$ cat src/rtl/uart_alu_interface_if.sv
// Bus between the UART/ALU command sequencer and its environment: receiver bytes,
// ALU operand/result lines and the transmitter start/done handshake.
interface uart_alu_interface_if #(
    parameter int NB_DATA = 8,
    parameter int NB_OP   = 6
);
    logic [NB_DATA-1:0] i_rx_data;
    logic               i_rx_valid;
    logic [NB_DATA-1:0] i_alu_result;
    logic               i_tx_done;
    logic [NB_DATA-1:0] o_alu_a;
    logic [NB_DATA-1:0] o_alu_b;
    logic [NB_OP-1:0]   o_alu_op;
    logic [NB_DATA-1:0] o_tx_data;
    logic               o_tx_start;
    logic               o_overrun;
    logic               o_timeout;

    // Sequencer side
    modport master (
        input  i_rx_data, i_rx_valid, i_alu_result, i_tx_done,
        output o_alu_a, o_alu_b, o_alu_op, o_tx_data, o_tx_start, o_overrun, o_timeout
    );

    // Receiver / ALU / transmitter side
    modport slave (
        output i_rx_data, i_rx_valid, i_alu_result, i_tx_done,
        input  o_alu_a, o_alu_b, o_alu_op, o_tx_data, o_tx_start, o_overrun, o_timeout
    );
endinterface

$ cat src/rtl/uart_alu_interface.sv
// Collects operand A, operand B and opcode bytes from the UART receiver, feeds the ALU and
// hands its result to the transmitter. Optional inter-byte timeout: UART_ALU_IF_TIMEOUT_EN.
module uart_alu_interface #(
    parameter int NB_DATA        = 8,
    parameter int NB_OP          = 6,
    parameter int TIMEOUT_CYCLES = 1000000
) (
    input  logic                 i_clock,
    input  logic                 i_reset,
    uart_alu_interface_if.master bus
);
    localparam logic [5:0] ST_WAIT_A   = 6'b000001;
    localparam logic [5:0] ST_WAIT_B   = 6'b000010;
    localparam logic [5:0] ST_WAIT_OP  = 6'b000100;
    localparam logic [5:0] ST_EXEC     = 6'b001000;
    localparam logic [5:0] ST_TX_START = 6'b010000;
    localparam logic [5:0] ST_TX_WAIT  = 6'b100000;

    logic [5:0]         state_q,    state_d;
    logic [NB_DATA-1:0] alu_a_q,    alu_a_d;
    logic [NB_DATA-1:0] alu_b_q,    alu_b_d;
    logic [NB_OP-1:0]   alu_op_q,   alu_op_d;
    logic [NB_DATA-1:0] tx_data_q,  tx_data_d;
    logic               tx_start_q, tx_start_d;
    logic               overrun_q,  overrun_d;
    logic               busy_s;
    logic               expire_s;

    assign busy_s = (state_q == ST_EXEC) || (state_q == ST_TX_START) || (state_q == ST_TX_WAIT);

`ifdef UART_ALU_IF_TIMEOUT_EN
    localparam int NB_CNT = (TIMEOUT_CYCLES > 2) ? $clog2(TIMEOUT_CYCLES) : 1;
    localparam logic [NB_CNT-1:0] CNT_LAST = NB_CNT'(TIMEOUT_CYCLES - 1);

    logic [NB_CNT-1:0] cnt_q, cnt_d;
    logic              timeout_q, timeout_d;
    logic              in_wait_s;

    assign in_wait_s = (state_q == ST_WAIT_B) || (state_q == ST_WAIT_OP);
    // A byte on the terminal count wins over the timeout
    assign expire_s  = in_wait_s && !bus.i_rx_valid && (cnt_q == CNT_LAST);
    assign timeout_d = expire_s;

    // Inter-byte counter: runs only while waiting for B or the opcode, otherwise held at zero
    always_comb begin
        if (in_wait_s && !bus.i_rx_valid && !expire_s) begin
            cnt_d = cnt_q + NB_CNT'(1);
        end else begin
            cnt_d = {NB_CNT{1'b0}};
        end
    end

    // Counter and timeout pulse registers
    always_ff @(posedge i_clock) begin
        if (i_reset) begin
            cnt_q     <= {NB_CNT{1'b0}};
            timeout_q <= 1'b0;
        end else begin
            cnt_q     <= cnt_d;
            timeout_q <= timeout_d;
        end
    end

    assign bus.o_timeout = timeout_q;
`else
    logic unused_timeout_s;

    assign unused_timeout_s = (TIMEOUT_CYCLES == 32'sd0);
    assign expire_s         = 1'b0;
    assign bus.o_timeout    = 1'b0;
`endif

    // Next-state and datapath capture; any non-one-hot state falls back to WAIT_A
    always_comb begin
        state_d    = state_q;
        alu_a_d    = alu_a_q;
        alu_b_d    = alu_b_q;
        alu_op_d   = alu_op_q;
        tx_data_d  = tx_data_q;
        tx_start_d = 1'b0;
        overrun_d  = overrun_q | (busy_s & bus.i_rx_valid);
        case (state_q)
            ST_WAIT_A: begin
                if (bus.i_rx_valid) begin
                    alu_a_d = bus.i_rx_data;
                    state_d = ST_WAIT_B;
                end else begin
                    state_d = ST_WAIT_A;
                end
            end
            ST_WAIT_B: begin
                if (bus.i_rx_valid) begin
                    alu_b_d = bus.i_rx_data;
                    state_d = ST_WAIT_OP;
                end else if (expire_s) begin
                    state_d = ST_WAIT_A;
                end else begin
                    state_d = ST_WAIT_B;
                end
            end
            ST_WAIT_OP: begin
                if (bus.i_rx_valid) begin
                    alu_op_d = bus.i_rx_data[NB_OP-1:0];
                    state_d  = ST_EXEC;
                end else if (expire_s) begin
                    state_d = ST_WAIT_A;
                end else begin
                    state_d = ST_WAIT_OP;
                end
            end
            ST_EXEC: begin
                // Start is registered here so it is high exactly during TX_START
                tx_data_d  = bus.i_alu_result;
                tx_start_d = 1'b1;
                state_d    = ST_TX_START;
            end
            ST_TX_START: begin
                state_d = ST_TX_WAIT;
            end
            ST_TX_WAIT: begin
                if (bus.i_tx_done) begin
                    state_d = ST_WAIT_A;
                end else begin
                    state_d = ST_TX_WAIT;
                end
            end
            default: begin
                state_d = ST_WAIT_A;
            end
        endcase
    end

    // State and output registers
    always_ff @(posedge i_clock) begin
        if (i_reset) begin
            state_q    <= ST_WAIT_A;
            alu_a_q    <= {NB_DATA{1'b0}};
            alu_b_q    <= {NB_DATA{1'b0}};
            alu_op_q   <= {NB_OP{1'b0}};
            tx_data_q  <= {NB_DATA{1'b0}};
            tx_start_q <= 1'b0;
            overrun_q  <= 1'b0;
        end else begin
            state_q    <= state_d;
            alu_a_q    <= alu_a_d;
            alu_b_q    <= alu_b_d;
            alu_op_q   <= alu_op_d;
            tx_data_q  <= tx_data_d;
            tx_start_q <= tx_start_d;
            overrun_q  <= overrun_d;
        end
    end

    assign bus.o_alu_a    = alu_a_q;
    assign bus.o_alu_b    = alu_b_q;
    assign bus.o_alu_op   = alu_op_q;
    assign bus.o_tx_data  = tx_data_q;
    assign bus.o_tx_start = tx_start_q;
    assign bus.o_overrun  = overrun_q;
endmodule
$ cat src/flat_wrapper.sv
// flat-port wrapper written by rule: the top's interface ports become plain ports
module uart_alu_interface_flat 
#(
    parameter int NB_DATA        = 8,
    parameter int NB_OP          = 6,
    parameter int TIMEOUT_CYCLES = 1000000
)
  (i_clock, i_reset, bus_i_rx_data, bus_i_rx_valid, bus_i_alu_result, bus_i_tx_done, bus_o_alu_a, bus_o_alu_b, bus_o_alu_op, bus_o_tx_data, bus_o_tx_start, bus_o_overrun, bus_o_timeout);
  uart_alu_interface_if #(.NB_DATA(NB_DATA), .NB_OP(NB_OP)) bus_i ();
  input  logic i_clock;
  input  logic i_reset;
  input wire logic [$bits(bus_i.i_rx_data)-1:0] bus_i_rx_data;
  input wire logic [$bits(bus_i.i_rx_valid)-1:0] bus_i_rx_valid;
  input wire logic [$bits(bus_i.i_alu_result)-1:0] bus_i_alu_result;
  input wire logic [$bits(bus_i.i_tx_done)-1:0] bus_i_tx_done;
  output wire logic [$bits(bus_i.o_alu_a)-1:0] bus_o_alu_a;
  output wire logic [$bits(bus_i.o_alu_b)-1:0] bus_o_alu_b;
  output wire logic [$bits(bus_i.o_alu_op)-1:0] bus_o_alu_op;
  output wire logic [$bits(bus_i.o_tx_data)-1:0] bus_o_tx_data;
  output wire logic [$bits(bus_i.o_tx_start)-1:0] bus_o_tx_start;
  output wire logic [$bits(bus_i.o_overrun)-1:0] bus_o_overrun;
  output wire logic [$bits(bus_i.o_timeout)-1:0] bus_o_timeout;
  assign bus_i.i_rx_data = bus_i_rx_data;
  assign bus_i.i_rx_valid = bus_i_rx_valid;
  assign bus_i.i_alu_result = bus_i_alu_result;
  assign bus_i.i_tx_done = bus_i_tx_done;
  assign bus_o_alu_a = bus_i.o_alu_a;
  assign bus_o_alu_b = bus_i.o_alu_b;
  assign bus_o_alu_op = bus_i.o_alu_op;
  assign bus_o_tx_data = bus_i.o_tx_data;
  assign bus_o_tx_start = bus_i.o_tx_start;
  assign bus_o_overrun = bus_i.o_overrun;
  assign bus_o_timeout = bus_i.o_timeout;
  uart_alu_interface #(.NB_DATA(NB_DATA), .NB_OP(NB_OP), .TIMEOUT_CYCLES(TIMEOUT_CYCLES)) u_core (.i_clock(i_clock), .i_reset(i_reset), .bus(bus_i));
endmodule
$ cat config.mk
export PLATFORM = ihp-sg13g2
export DESIGN_NAME = uart_alu_interface_flat
export DESIGN_NICKNAME = d
export VERILOG_FILES = /design/src/rtl/uart_alu_interface_if.sv /design/src/rtl/uart_alu_interface.sv /design/src/flat_wrapper.sv
export SDC_FILE = /design/constraint.sdc
export NUM_CORES = 1
export LEC_CHECK = 0
export BUFFER_PORTS_ARGS = -buffer_cell sg13g2_buf_4
export CORE_MARGIN = 35
export CORE_UTILIZATION = 35
export CTS_CLUSTER_DIAMETER = 50
export DETAILED_ROUTE_END_ITERATION = 6
export PLACE_DENSITY_LB_ADDON = 0.3
export SYNTH_ARGS = -nofsm -noshare
export SYNTH_HDL_FRONTEND = slang
export SYNTH_SLANG_ARGS = --single-unit
$ cat constraint.sdc
create_clock -name i_clock -period 3.2 [get_ports i_clock]
set_input_delay 0.16 -clock i_clock [delete_from_list [all_inputs] [get_ports i_clock]]
set_output_delay 0.16 -clock i_clock [all_outputs]
set_load 0.03 [all_outputs]
==> results_dict.tcl, run 1 <==
set metrics [dict create \
    vias_per_cell 5.08 \
    finalWirelength_mm 7.27 \
    layout.nets 310 \
    synth-compound-area-share_pct 10.7 \
    path_clk_slew_ps 40 \
    diodes 0 \
    grt_start_max_net_pins 9 \
    cts_tree "built" \
    cts_sinks 38 \
    p_comb_share_pct 7.5 \
    ant_nets 0 \
    dr.pass1.iters 4 \
    min_to "u_core.bus.o_alu_a[5]$_SDFFE_PP0P_" \
    min_path_type "input port to flip-flop" \
    port_buffers 51 \
    r2r-start "u_core.state_q[2]$_SDFF_PP0_" \
    hold_viol_final 0 \
    num_rows 24 \
    p_clk_share_pct 22.6 \
    yosysMostFrequentCell "nand2_1" \
    r2r-end "u_core.bus.o_alu_op[4]$_SDFFE_PP0P_" \
    rsz0062_at_grt "false" \
    seq_area_frac_synth_pct 57.4 \
    yosys_warnings 1 \
    synth_seq_cells 38 \
    taps 0 \
    crit_path_end_kind "flip-flop" \
    hold_buffers 0 \
    dp_hpwl_mm 6.04 \
    clock_path_buffers 2 \
    max_stage_delay_ps 250 \
    p_switching_uw 155 \
    die_x_um 166 \
    path_common_cell "buf_1" \
    clk_latency_ps 230 \
    critical_path_depth 6 \
    skew_ps 5.10 \
    antenna_found_initial 0 \
    drive_gt1_share_pct 21.7 \
    path_cells "buf_1 > nand3b_1 > nor3_1 > buf_1 > nand2b_1 > a21oi_1" \
    ff2ff_path_depth 6 \
    tightestPinTransition_ps 340 \
    clockRootBuffer "buf_4" \
    period_minus_slack_ps 1270 \
    max_slew_margin_pct 86.4 \
    drv_cap 0 \
    cts_htree_levels 3 \
    p_per_area_nw_per_um2 218 \
    gp_congestion 0.529 \
    drt_iter0_drc 62 \
    synth.distinct_cells 26 \
    io_pins 53 \
    sw_frac_of_total_pct 16.4 \
    power_uw 945 \
    core_sq_um 8710 \
    arrival_ps 1370 \
    hold_depth 2 \
    drc 0 \
    dieArea_sq_um 27600 \
    grt_pass1_vias 1557 \
    synthTopCellsByCount "47 x nand2_1, 38 x dfrbpq_1, 35 x a21oi_1" \
    critical-path-top-delay-family "simple AND/OR/NAND/NOR gates" \
    finalSetupTns_ps 0 \
    drv_fanout 0 \
    min_from "i_reset" \
    fmax_mhz 790 \
    seqPwrFrac_pct 69.9 \
    yosysTopAreaCell "dfrbpq_1" \
    grt_pass1_wl_mm 10.8 \
    period_share_pct 39.6 \
    report.final.slew_viol_count 0 \
    overflow 0 \
    ir_worst_vdd_v 0.00262 \
    critPathBufInv 2 \
    path_max_fanout 8 \
    cts_resized 0 \
    cp.required_ps 3300 \
    vias 1473 \
    cts_buffers 9 \
    synthCells 194 \
    yosysTopAreaCellShare_pct 57.4 \
    setup.worst_path.start_class "flip-flop" \
    synth-xor-area-share_pct 0.895 \
    fp.dieH_um 166 \
    leakage_uw 0.291 \
    p_int_uw 789 \
    ys.flop_type "dfrbpq_1" \
    syn_area_sq_um 3240 \
    synth.area.mux_share_pct 1.12 \
    synth_comb_area_leader "simple AND/OR/NAND/NOR gates" \
    detail_route.wl_per_cell_um 25.1 \
    crit_slowest_cell "dfrbpq_1" \
    r2r_slack_ps 1930 \
    syn2layout_area_growth_pct 33.6 \
    fill_cells 539 \
    grtUsageTotal_pct 3.60 \
    synth_simple_gate_area_share_pct 24.2 \
    crit_type "flip-flop to flip-flop" \
    setup_viol 0 \
    yosys-top-cells-area "dfrbpq_1 57%, nand2_1 11%, a21oi_1 9.8%, nand2b_1 4.2%, buf_1 2.0%" \
    synth_area_per_cell_sq_um 16.7 \
    postCtsSetupBuffers 0 \
    status "completed" \
    start_util_pct 37.2 \
]
## through the flow
stage	hold WS (ps)	setup WS (ps)	util (%)	instance area, sq um	instances
3_3_place_gp	284	1940	48.1	4190	279
6_report	83.2	1930	49.8	4330	290
2_1_floorplan	266	2130	-	3510	231
3_5_place_dp	291	1930	48.1	4190	279
5_1_grt	62.6	1770	49.8	4330	290
4_1_cts	72.9	1910	49.8	4330	290
## worst max path at each step
stage | startpoint | to | slack (ps)
global route | u_core.state_q[2]$_SDFF_PP0_ | u_core.bus.o_alu_op[4]$_SDFFE_PP0P_ | 1770
finish | u_core.state_q[2]$_SDFF_PP0_ | u_core.bus.o_alu_op[4]$_SDFFE_PP0P_ | 1930
CTS | u_core.state_q[2]$_SDFF_PP0_ | u_core.bus.o_alu_op[4]$_SDFFE_PP0P_ | 1910
detailed placement | u_core.state_q[2]$_SDFF_PP0_ | u_core.bus.o_alu_op[4]$_SDFFE_PP0P_ | 1930
floorplan | u_core.state_q[4]$_SDFF_PP0_ | u_core.bus.o_alu_b[1]$_SDFFE_PP0P_ | 2130
global placement | u_core.state_q[2]$_SDFF_PP0_ | u_core.bus.o_alu_op[2]$_SDFFE_PP0P_ | 1940
## cell type report
type / instances / area (sq um) / area share, %
inverter: 4 / 21.8 / 0.503
timing repair buffer: 63 / 827 / 19.1
tie: 39 / 283 / 6.53
clock inverter: 2 / 10.9 / 0.251
sequential: 38 / 1860 / 43.0
clock buffer: 9 / 131 / 3.02
multi-input combinational: 135 / 1200 / 27.6
## power by group through the flow
| stage | Combinational [uW] | Clock, uW | Sequential, uW |
|---|---|---|---|
| global placement | 70.7 | 0 | 669 |
| floorplan | 32.4 | 0 | 674 |
| CTS | 71.5 | 224 | 660 |
| detailed placement | 71.2 | 0 | 668 |
| global route | 78.3 | 242 | 661 |
| finish | 70.7 | 214 | 661 |
## layout by cell type (no fill, tap or decap), types with 4 or more instances in the layout
| cell | count |
|---|---|
| inv_1 | 6 |
| nor2_1 | 8 |
| a21oi_1 | 35 |
| nand2b_1 | 15 |
| nor3_1 | 4 |
| nor4_1 | 4 |
| nand2_1 | 47 |
| nand3_1 | 4 |
| tiehi | 38 |
| buf_4 | 60 |
| buf_1 | 12 |
| dfrbpq_1 | 38 |
## cells by family (layout without fill, tap and decap cells)
group           after synthesis  count (layout)
simple gates                 93              93
compound gates               38              38
flops                        38              38
buf+inv                      19              78
other cells                   2              39
xor+xnor                      2               2
mux                           2               2
## routing by layer
metal | global-route usage [%] | vias up | routed length, um
Metal5 | 0 | - | 0
Metal2 | 8.12 | 649 | 3670
Metal3 | 6.44 | 2 | 3590
Metal1 | - | 822 | -
Metal4 | 0 | 0 | 14
## sequential cells by signal (all words and copies together), names as in the netlist
signal and cells:
u_core.state_q 6, u_core.bus.o_alu_a 8, u_core.bus.o_overrun 1, u_core.bus.o_alu_b 8
u_core.bus.o_tx_data 8, u_core.bus.o_alu_op 6, u_core.bus.o_tx_start 1
No activity file was read; power rests on OpenSTA's default activity.
==> run 2: changes to the inputs <==
clock period = 1.17 ns   (was 3.2 ns; I/O delays follow)
==> run 2 against run 1 <==
Clock power rose to 2.7 times the previous value. Critical path type unchanged. Routed wire length up 5.7%. Highest routed layer unchanged. Die area unchanged. Worst hold slack worse by 68 ps. Flip-flop and latch count unchanged. Clock skew about the same.
==> results_dict.tcl, run 2 (same netlist as run 1, synthesis figures left out) <==
set metrics [dict create \
    status "completed" \
    layoutNonFillerInstCount 311 \
    grt_pass1_vias 1655 \
    ir_worst_vdd_v 0.00501 \
    syn2layout_area_growth_pct 42.6 \
    setup.worst_path.start_class "flip-flop" \
    min_path_type "input port to flip-flop" \
    grt_start_max_net_pins 9 \
    cts_tree "built" \
    leakage_uw 0.282 \
    p_per_area_nw_per_um2 566 \
    overflow 0 \
    detail_route.wl_per_cell_um 24.7 \
    placed_cells 285 \
    vias_per_cell 5.12 \
    crit_path_start "u_core.state_q[3]$_SDFF_PP0_" \
    period_share_pct 93.6 \
    tightestPinTransition_ps 293 \
    ant_nets 0 \
    port_buffers 51 \
    dp_hpwl_mm 6.12 \
    hold_viol_final 0 \
    cp.required_ps 1270 \
    crit_type "flip-flop to flip-flop" \
    dieArea_sq_um 27600 \
    layout.nets 331 \
    gp_congestion 0.529 \
    arrival_ps 1190 \
    die_x_um 166 \
    min_from "bus_i_rx_data[2]" \
    core_sq_um 8710 \
    final_cell_mix "60 x buf_4, 47 x nand2_1, 38 x dfrbpq_1, 38 x tiehi, 35 x a21oi_1" \
    drv_cap 0 \
    wl_metal3_mm 3.50 \
    rsz0062_at_grt "false" \
    max_slew_margin_pct 88.3 \
    grt_pass1_wl_mm 11.4 \
    clockRootBuffer "buf_4" \
    report.final.slew_viol_count 0 \
    metal2_length_mm 4.07 \
    drive_gt1_share_pct 21.5 \
    crit_path_end_kind "flip-flop" \
    postCtsSetupBuffers 0 \
    placed_area_sq_um 4240 \
    setup_slack_ps 74.4 \
    final_core_util_pct 53.1 \
    skew_ps 5.50 \
    path_max_fanout 8 \
    dp_slack_ps 95.2 \
    num_rows 24 \
    setup_viol 0 \
    drv_fanout 0 \
    fp.dieH_um 166 \
    antenna_found_initial 0 \
    dr.pass1.iters 4 \
    cts_sinks 38 \
    diodes 0 \
    period_minus_slack_ps 1100 \
    clk_latency_ps 230 \
    wl_metal4_um 104 \
    cts_buffers 9 \
    finalSetupTns_ps 0 \
    cts_htree_levels 3 \
    final_cell_area_sq_um 4630 \
    io_pins 53 \
    r2r-start "u_core.state_q[3]$_SDFF_PP0_" \
    drc 0 \
    finalWirelength_mm 7.68 \
    path_clk_slew_ps 40 \
    final_common_cell "buf_4" \
    fmax_mhz 913 \
    clock_path_buffers 2 \
    vias 1592 \
    drt_iter0_drc 69 \
    taps 0 \
    start_util_pct 37.2 \
    grtUsageTotal_pct 3.78 \
]
run 2: cell count changes in the layout (fill, tap and decap cells not counted), sizes merged:
| cell | previous run | this run |
|---|---|---|
| buf | 72 | 78 |
| dlygate4sd3 | 0 | 15 |
run 2: layer usage:
metal	GRT usage, %	vias to the layer above	part of all wire (%)
Metal1	-	866	-
Metal2	8.96	705	53
Metal3	6.40	21	46
Metal4	0	0	1.4
Metal5	0	-	0
run 2: what timing repair did:
action                                 CTS  global route
endpoints found under the hold margin   12             6
setup endpoints to repair                0             5
gates resized for setup                  0             2
hold buffers                            10             5
run 2: final cells by class:
| type | count | area (sq um) |
|---|---|---|
| clock buffer | 9 | 131 |
| clock inverter | 2 | 10.9 |
| fill | 500 | 4080 |
| inverter | 4 | 21.8 |
| multi-input combinational | 135 | 1200 |
| sequential | 38 | 1860 |
| tie | 39 | 283 |
| timing repair buffer | 84 | 1120 |
run 2: path summary, 6_finish.rpt:
| path | endpoint | slack [ps] | depth (start not counted) |
|---|---|---|---|
| worst min register to register | u_core.bus.o_tx_data[5]$_SDFFE_PP0P_ | 300 | 2 |
| worst max-delay path | u_core.bus.o_alu_b[6]$_SDFFE_PP0P_ | 70 | 6 |
| worst min-delay path | u_core.bus.o_alu_op[2]$_SDFFE_PP0P_ | 20 | 3 |
| worst max register to register | u_core.bus.o_alu_b[6]$_SDFFE_PP0P_ | 70 | 6 |
run 2: per-stage QoR:
step	power, uW	hold WS, ps
3_3_place_gp	2030	204
5_1_grt	2720	0.890
2_1_floorplan	1930	164
4_1_cts	2630	1.34
6_report	2620	15.5
3_5_place_dp	2030	204
run 2: power breakdown:
group / internal, uW / switching (uW)
sequential: 1790 / 17.3
combinational: 112 / 119
clock: 287 / 293
run 2: worst max-delay path, cell delays in order, from the launching register on:
cell and delay, ps:
dfrbpq_1 210, or3_2 210, nor4_2 120, buf_2 140, buf_2 130, nand2_1 70, a21oi_1 80
==> run 3: changes to the inputs <==
ABC_AREA = 1   (was unset)
CORE_MARGIN = unset   (was 35)
TNS_END_PERCENT = 1   (was unset)
==> run 3 against run 2 <==
Power is 2.2% higher. Global-route usage is 1.6 points higher. Clock-buffer cell count stayed put. Maximum frequency is 6.3% higher. Largest power group unchanged. Largest cell class unchanged. Combinational power is 15% higher. Die area is 39% lower. Sequential share of layout area is 2.9 points higher. Setup slack better by 65 ps. Core utilization is 2.5 points lower.
==> results_dict.tcl, run 3 <==
set metrics [dict create \
    arrival_ps 1120 \
    report.final.slew_viol_count 0 \
    yosysTopAreaCellShare_pct 59.7 \
    detail_route.wl_per_cell_um 20.8 \
    synthTopCellsByCount "43 x nor2_1, 38 x dfrbpq_1, 26 x o21ai_1" \
    ys.flop_type "dfrbpq_1" \
    setup.worst_path.start_class "flip-flop" \
    synth_area_per_cell_sq_um 16.7 \
    fmax_mhz 970 \
    leakage_uw 0.281 \
    r2r-end "u_core.bus.o_alu_op[5]$_SDFFE_PP0P_" \
    antenna_found_initial 0 \
    grt_pass1_vias 1523 \
    synth_seq_cells 38 \
    start_util_pct 36.6 \
    clk_latency_ps 220 \
    final_common_cell "buf_4" \
    hold_depth 3 \
    drt_iter0_drc 46 \
    core_sq_um 8530 \
    ant_nets 0 \
    period_minus_slack_ps 1030 \
    tightestPinTransition_ps 209 \
    min_from "bus_i_alu_result[3]" \
    die_x_um 129 \
    clockRootBuffer "buf_4" \
    yosys_warnings 1 \
    crit_path_end_kind "flip-flop" \
    yosysTopAreaCell "dfrbpq_1" \
    overflow 0 \
    synth.distinct_cells 20 \
    cts_resized 0 \
    port_buffers 51 \
    grt_pass1_wl_mm 9.56 \
    dr.pass1.iters 4 \
    placed_cells 280 \
    path_clk_slew_ps 40 \
    drive_gt1_share_pct 27.1 \
    max_slew_margin_pct 91.7 \
    drc 0 \
    dp_hpwl_mm 5.02 \
    grt_start_max_net_pins 9 \
    drv_fanout 0 \
    r2r_slack_ps 140 \
    grtUsageTotal_pct 5.40 \
    cts_tree "built" \
    syn2layout_area_growth_pct 38.4 \
    finalSetupTns_ps 0 \
    cts_htree_levels 3 \
    seq_area_frac_synth_pct 59.7 \
    crit_type "flip-flop to flip-flop" \
    drv_cap 0 \
    path_max_fanout 5 \
    skew_ps 5.63 \
    syn_area_sq_um 3120 \
    period_share_pct 88.1 \
    cts_sinks 38 \
    dieArea_sq_um 16800 \
    r2r-start "u_core.state_q[2]$_SDFF_PP0_" \
    min_path_type "input port to flip-flop" \
    fp.dieH_um 129 \
    finalWirelength_mm 6.14 \
    cp.required_ps 1260 \
    num_rows 24 \
    rsz0062_at_grt "false" \
    min_to "u_core.bus.o_tx_data[3]$_SDFFE_PP0P_" \
    layoutNonFillerInstCount 295 \
    final_cell_mix "60 x buf_4, 43 x nor2_1, 38 x dfrbpq_1, 38 x tiehi, 26 x o21ai_1" \
    setup_viol 0 \
    ff2ff_path_depth 7 \
    status "completed" \
    gp_congestion 0.491 \
    cts_buffers 9 \
    taps 0 \
    yosys-top-cells-area "dfrbpq_1 60%, nor2_1 10%, o21ai_1 7.6%, nor3_1 3.8%, a21oi_1 3.2%" \
    diodes 0 \
    io_pins 53 \
    p_per_area_nw_per_um2 619 \
    layout.nets 315 \
    vias 1403 \
    vias_per_cell 4.76 \
    clock_path_buffers 2 \
    yosysMostFrequentCell "nor2_1" \
    hold_viol_final 0 \
    ir_worst_vdd_v 0.00595 \
    synthCells 187 \
]
run 3: changes by cell type in the layout (fill, tap and decap cells not counted), sizes merged, moves of 9 or more:
| cell | previous run | this run |
|---|---|---|
| dlygate4sd3 | 15 | 0 |
| nor3 | 4 | 13 |
| a21oi | 35 | 11 |
| nor2 | 8 | 49 |
| o21ai | 2 | 26 |
| nand2b | 15 | 4 |
| nand2 | 47 | 9 |
| inv | 6 | 18 |
run 3: timing repair:
item                       4_1_cts  5_1_grt
setup endpoints to repair        0        1
setup buffers                    0        4
hold endpoints to repair         0        0
hold buffers                     0        0
run 3: power breakdown:
part	internal, uW	switching, uW
sequential	1810	17.6
combinational	113	152
clock	287	294
total	2210	464
run 3: worst max path at each step:
stage / end / startpoint / cells after the start / slack, ps
6_report: u_core.bus.o_alu_op[5]$_SDFFE_PP0P_ / u_core.state_q[2]$_SDFF_PP0_ / 7 / 140
2_1_floorplan: u_core.state_q[2]$_SDFF_PP0_ / u_core.state_q[5]$_SDFF_PP0_ / 6 / 350
4_1_cts: u_core.bus.o_alu_op[4]$_SDFFE_PP0P_ / u_core.state_q[2]$_SDFF_PP0_ / 6 / 100
3_5_place_dp: u_core.bus.o_alu_op[4]$_SDFFE_PP0P_ / u_core.state_q[2]$_SDFF_PP0_ / 6 / 120
3_3_place_gp: u_core.bus.o_tx_data[0]$_SDFFE_PP0P_ / u_core.state_q[5]$_SDFF_PP0_ / 6 / 200
5_1_grt: u_core.bus.o_alu_op[5]$_SDFFE_PP0P_ / u_core.state_q[2]$_SDFF_PP0_ / 7 / 20
run 3: final cells by class:
class / count / area, sq um
Fill cell: 530 / 4210
Sequential cell: 38 / 1860
Multi-Input combinational cell: 124 / 1070
Timing Repair Buffer: 67 / 860
Tie cell: 39 / 283
Clock buffer: 9 / 131
Inverter: 16 / 99.8
Clock inverter: 2 / 10.9
run 3: layer usage:
metal	wire, um	part of all wire [%]	vias up	track usage, %
Metal5	0	0	-	0
Metal4	70	1.1	0	0
Metal3	2380	39	13	7.94
Metal2	3690	60	584	14.4
Metal1	-	-	806	-
run 3: logic make-up (layout without fill, tap and decap cells):
| logic type | Yosys count | in the layout | synth area share, % |
|---|---|---|---|
| flops | 38 | 38 | 59.7 |
| simple gates | 87 | 87 | 23.7 |
| buf+inv | 23 | 94 | 5.47 |
| other cells | 2 | 39 | 0.465 |
| compound gates | 37 | 37 | 10.8 |
run 3: per-stage QoR:
| step | setup WS, ps | hold slack [ps] | cell area (sq um) | total power, uW | utilization, % |
|---|---|---|---|---|---|
| final | 140 | 40.1 | 4320 | 2670 | 50.6 |
| after CTS | 99.2 | 33.7 | 4290 | 2690 | 50.3 |
| after global placement | 200 | 265 | 4150 | 2110 | 48.6 |
| after detailed placement | 116 | 270 | 4150 | 2110 | 48.6 |
| after global routing | 20.9 | 20.4 | 4320 | 2770 | 50.6 |
| after floorplan | 352 | 196 | 3390 | 2000 | - |
run 3: critical path: stages, from the launching register on:
cell and delay (ps):
dfrbpq_1 200, inv_1 40, nor2_1 80, nand3_1 210
nor2_2 140, buf_2 120, nor2_1 40, nor3_1 70
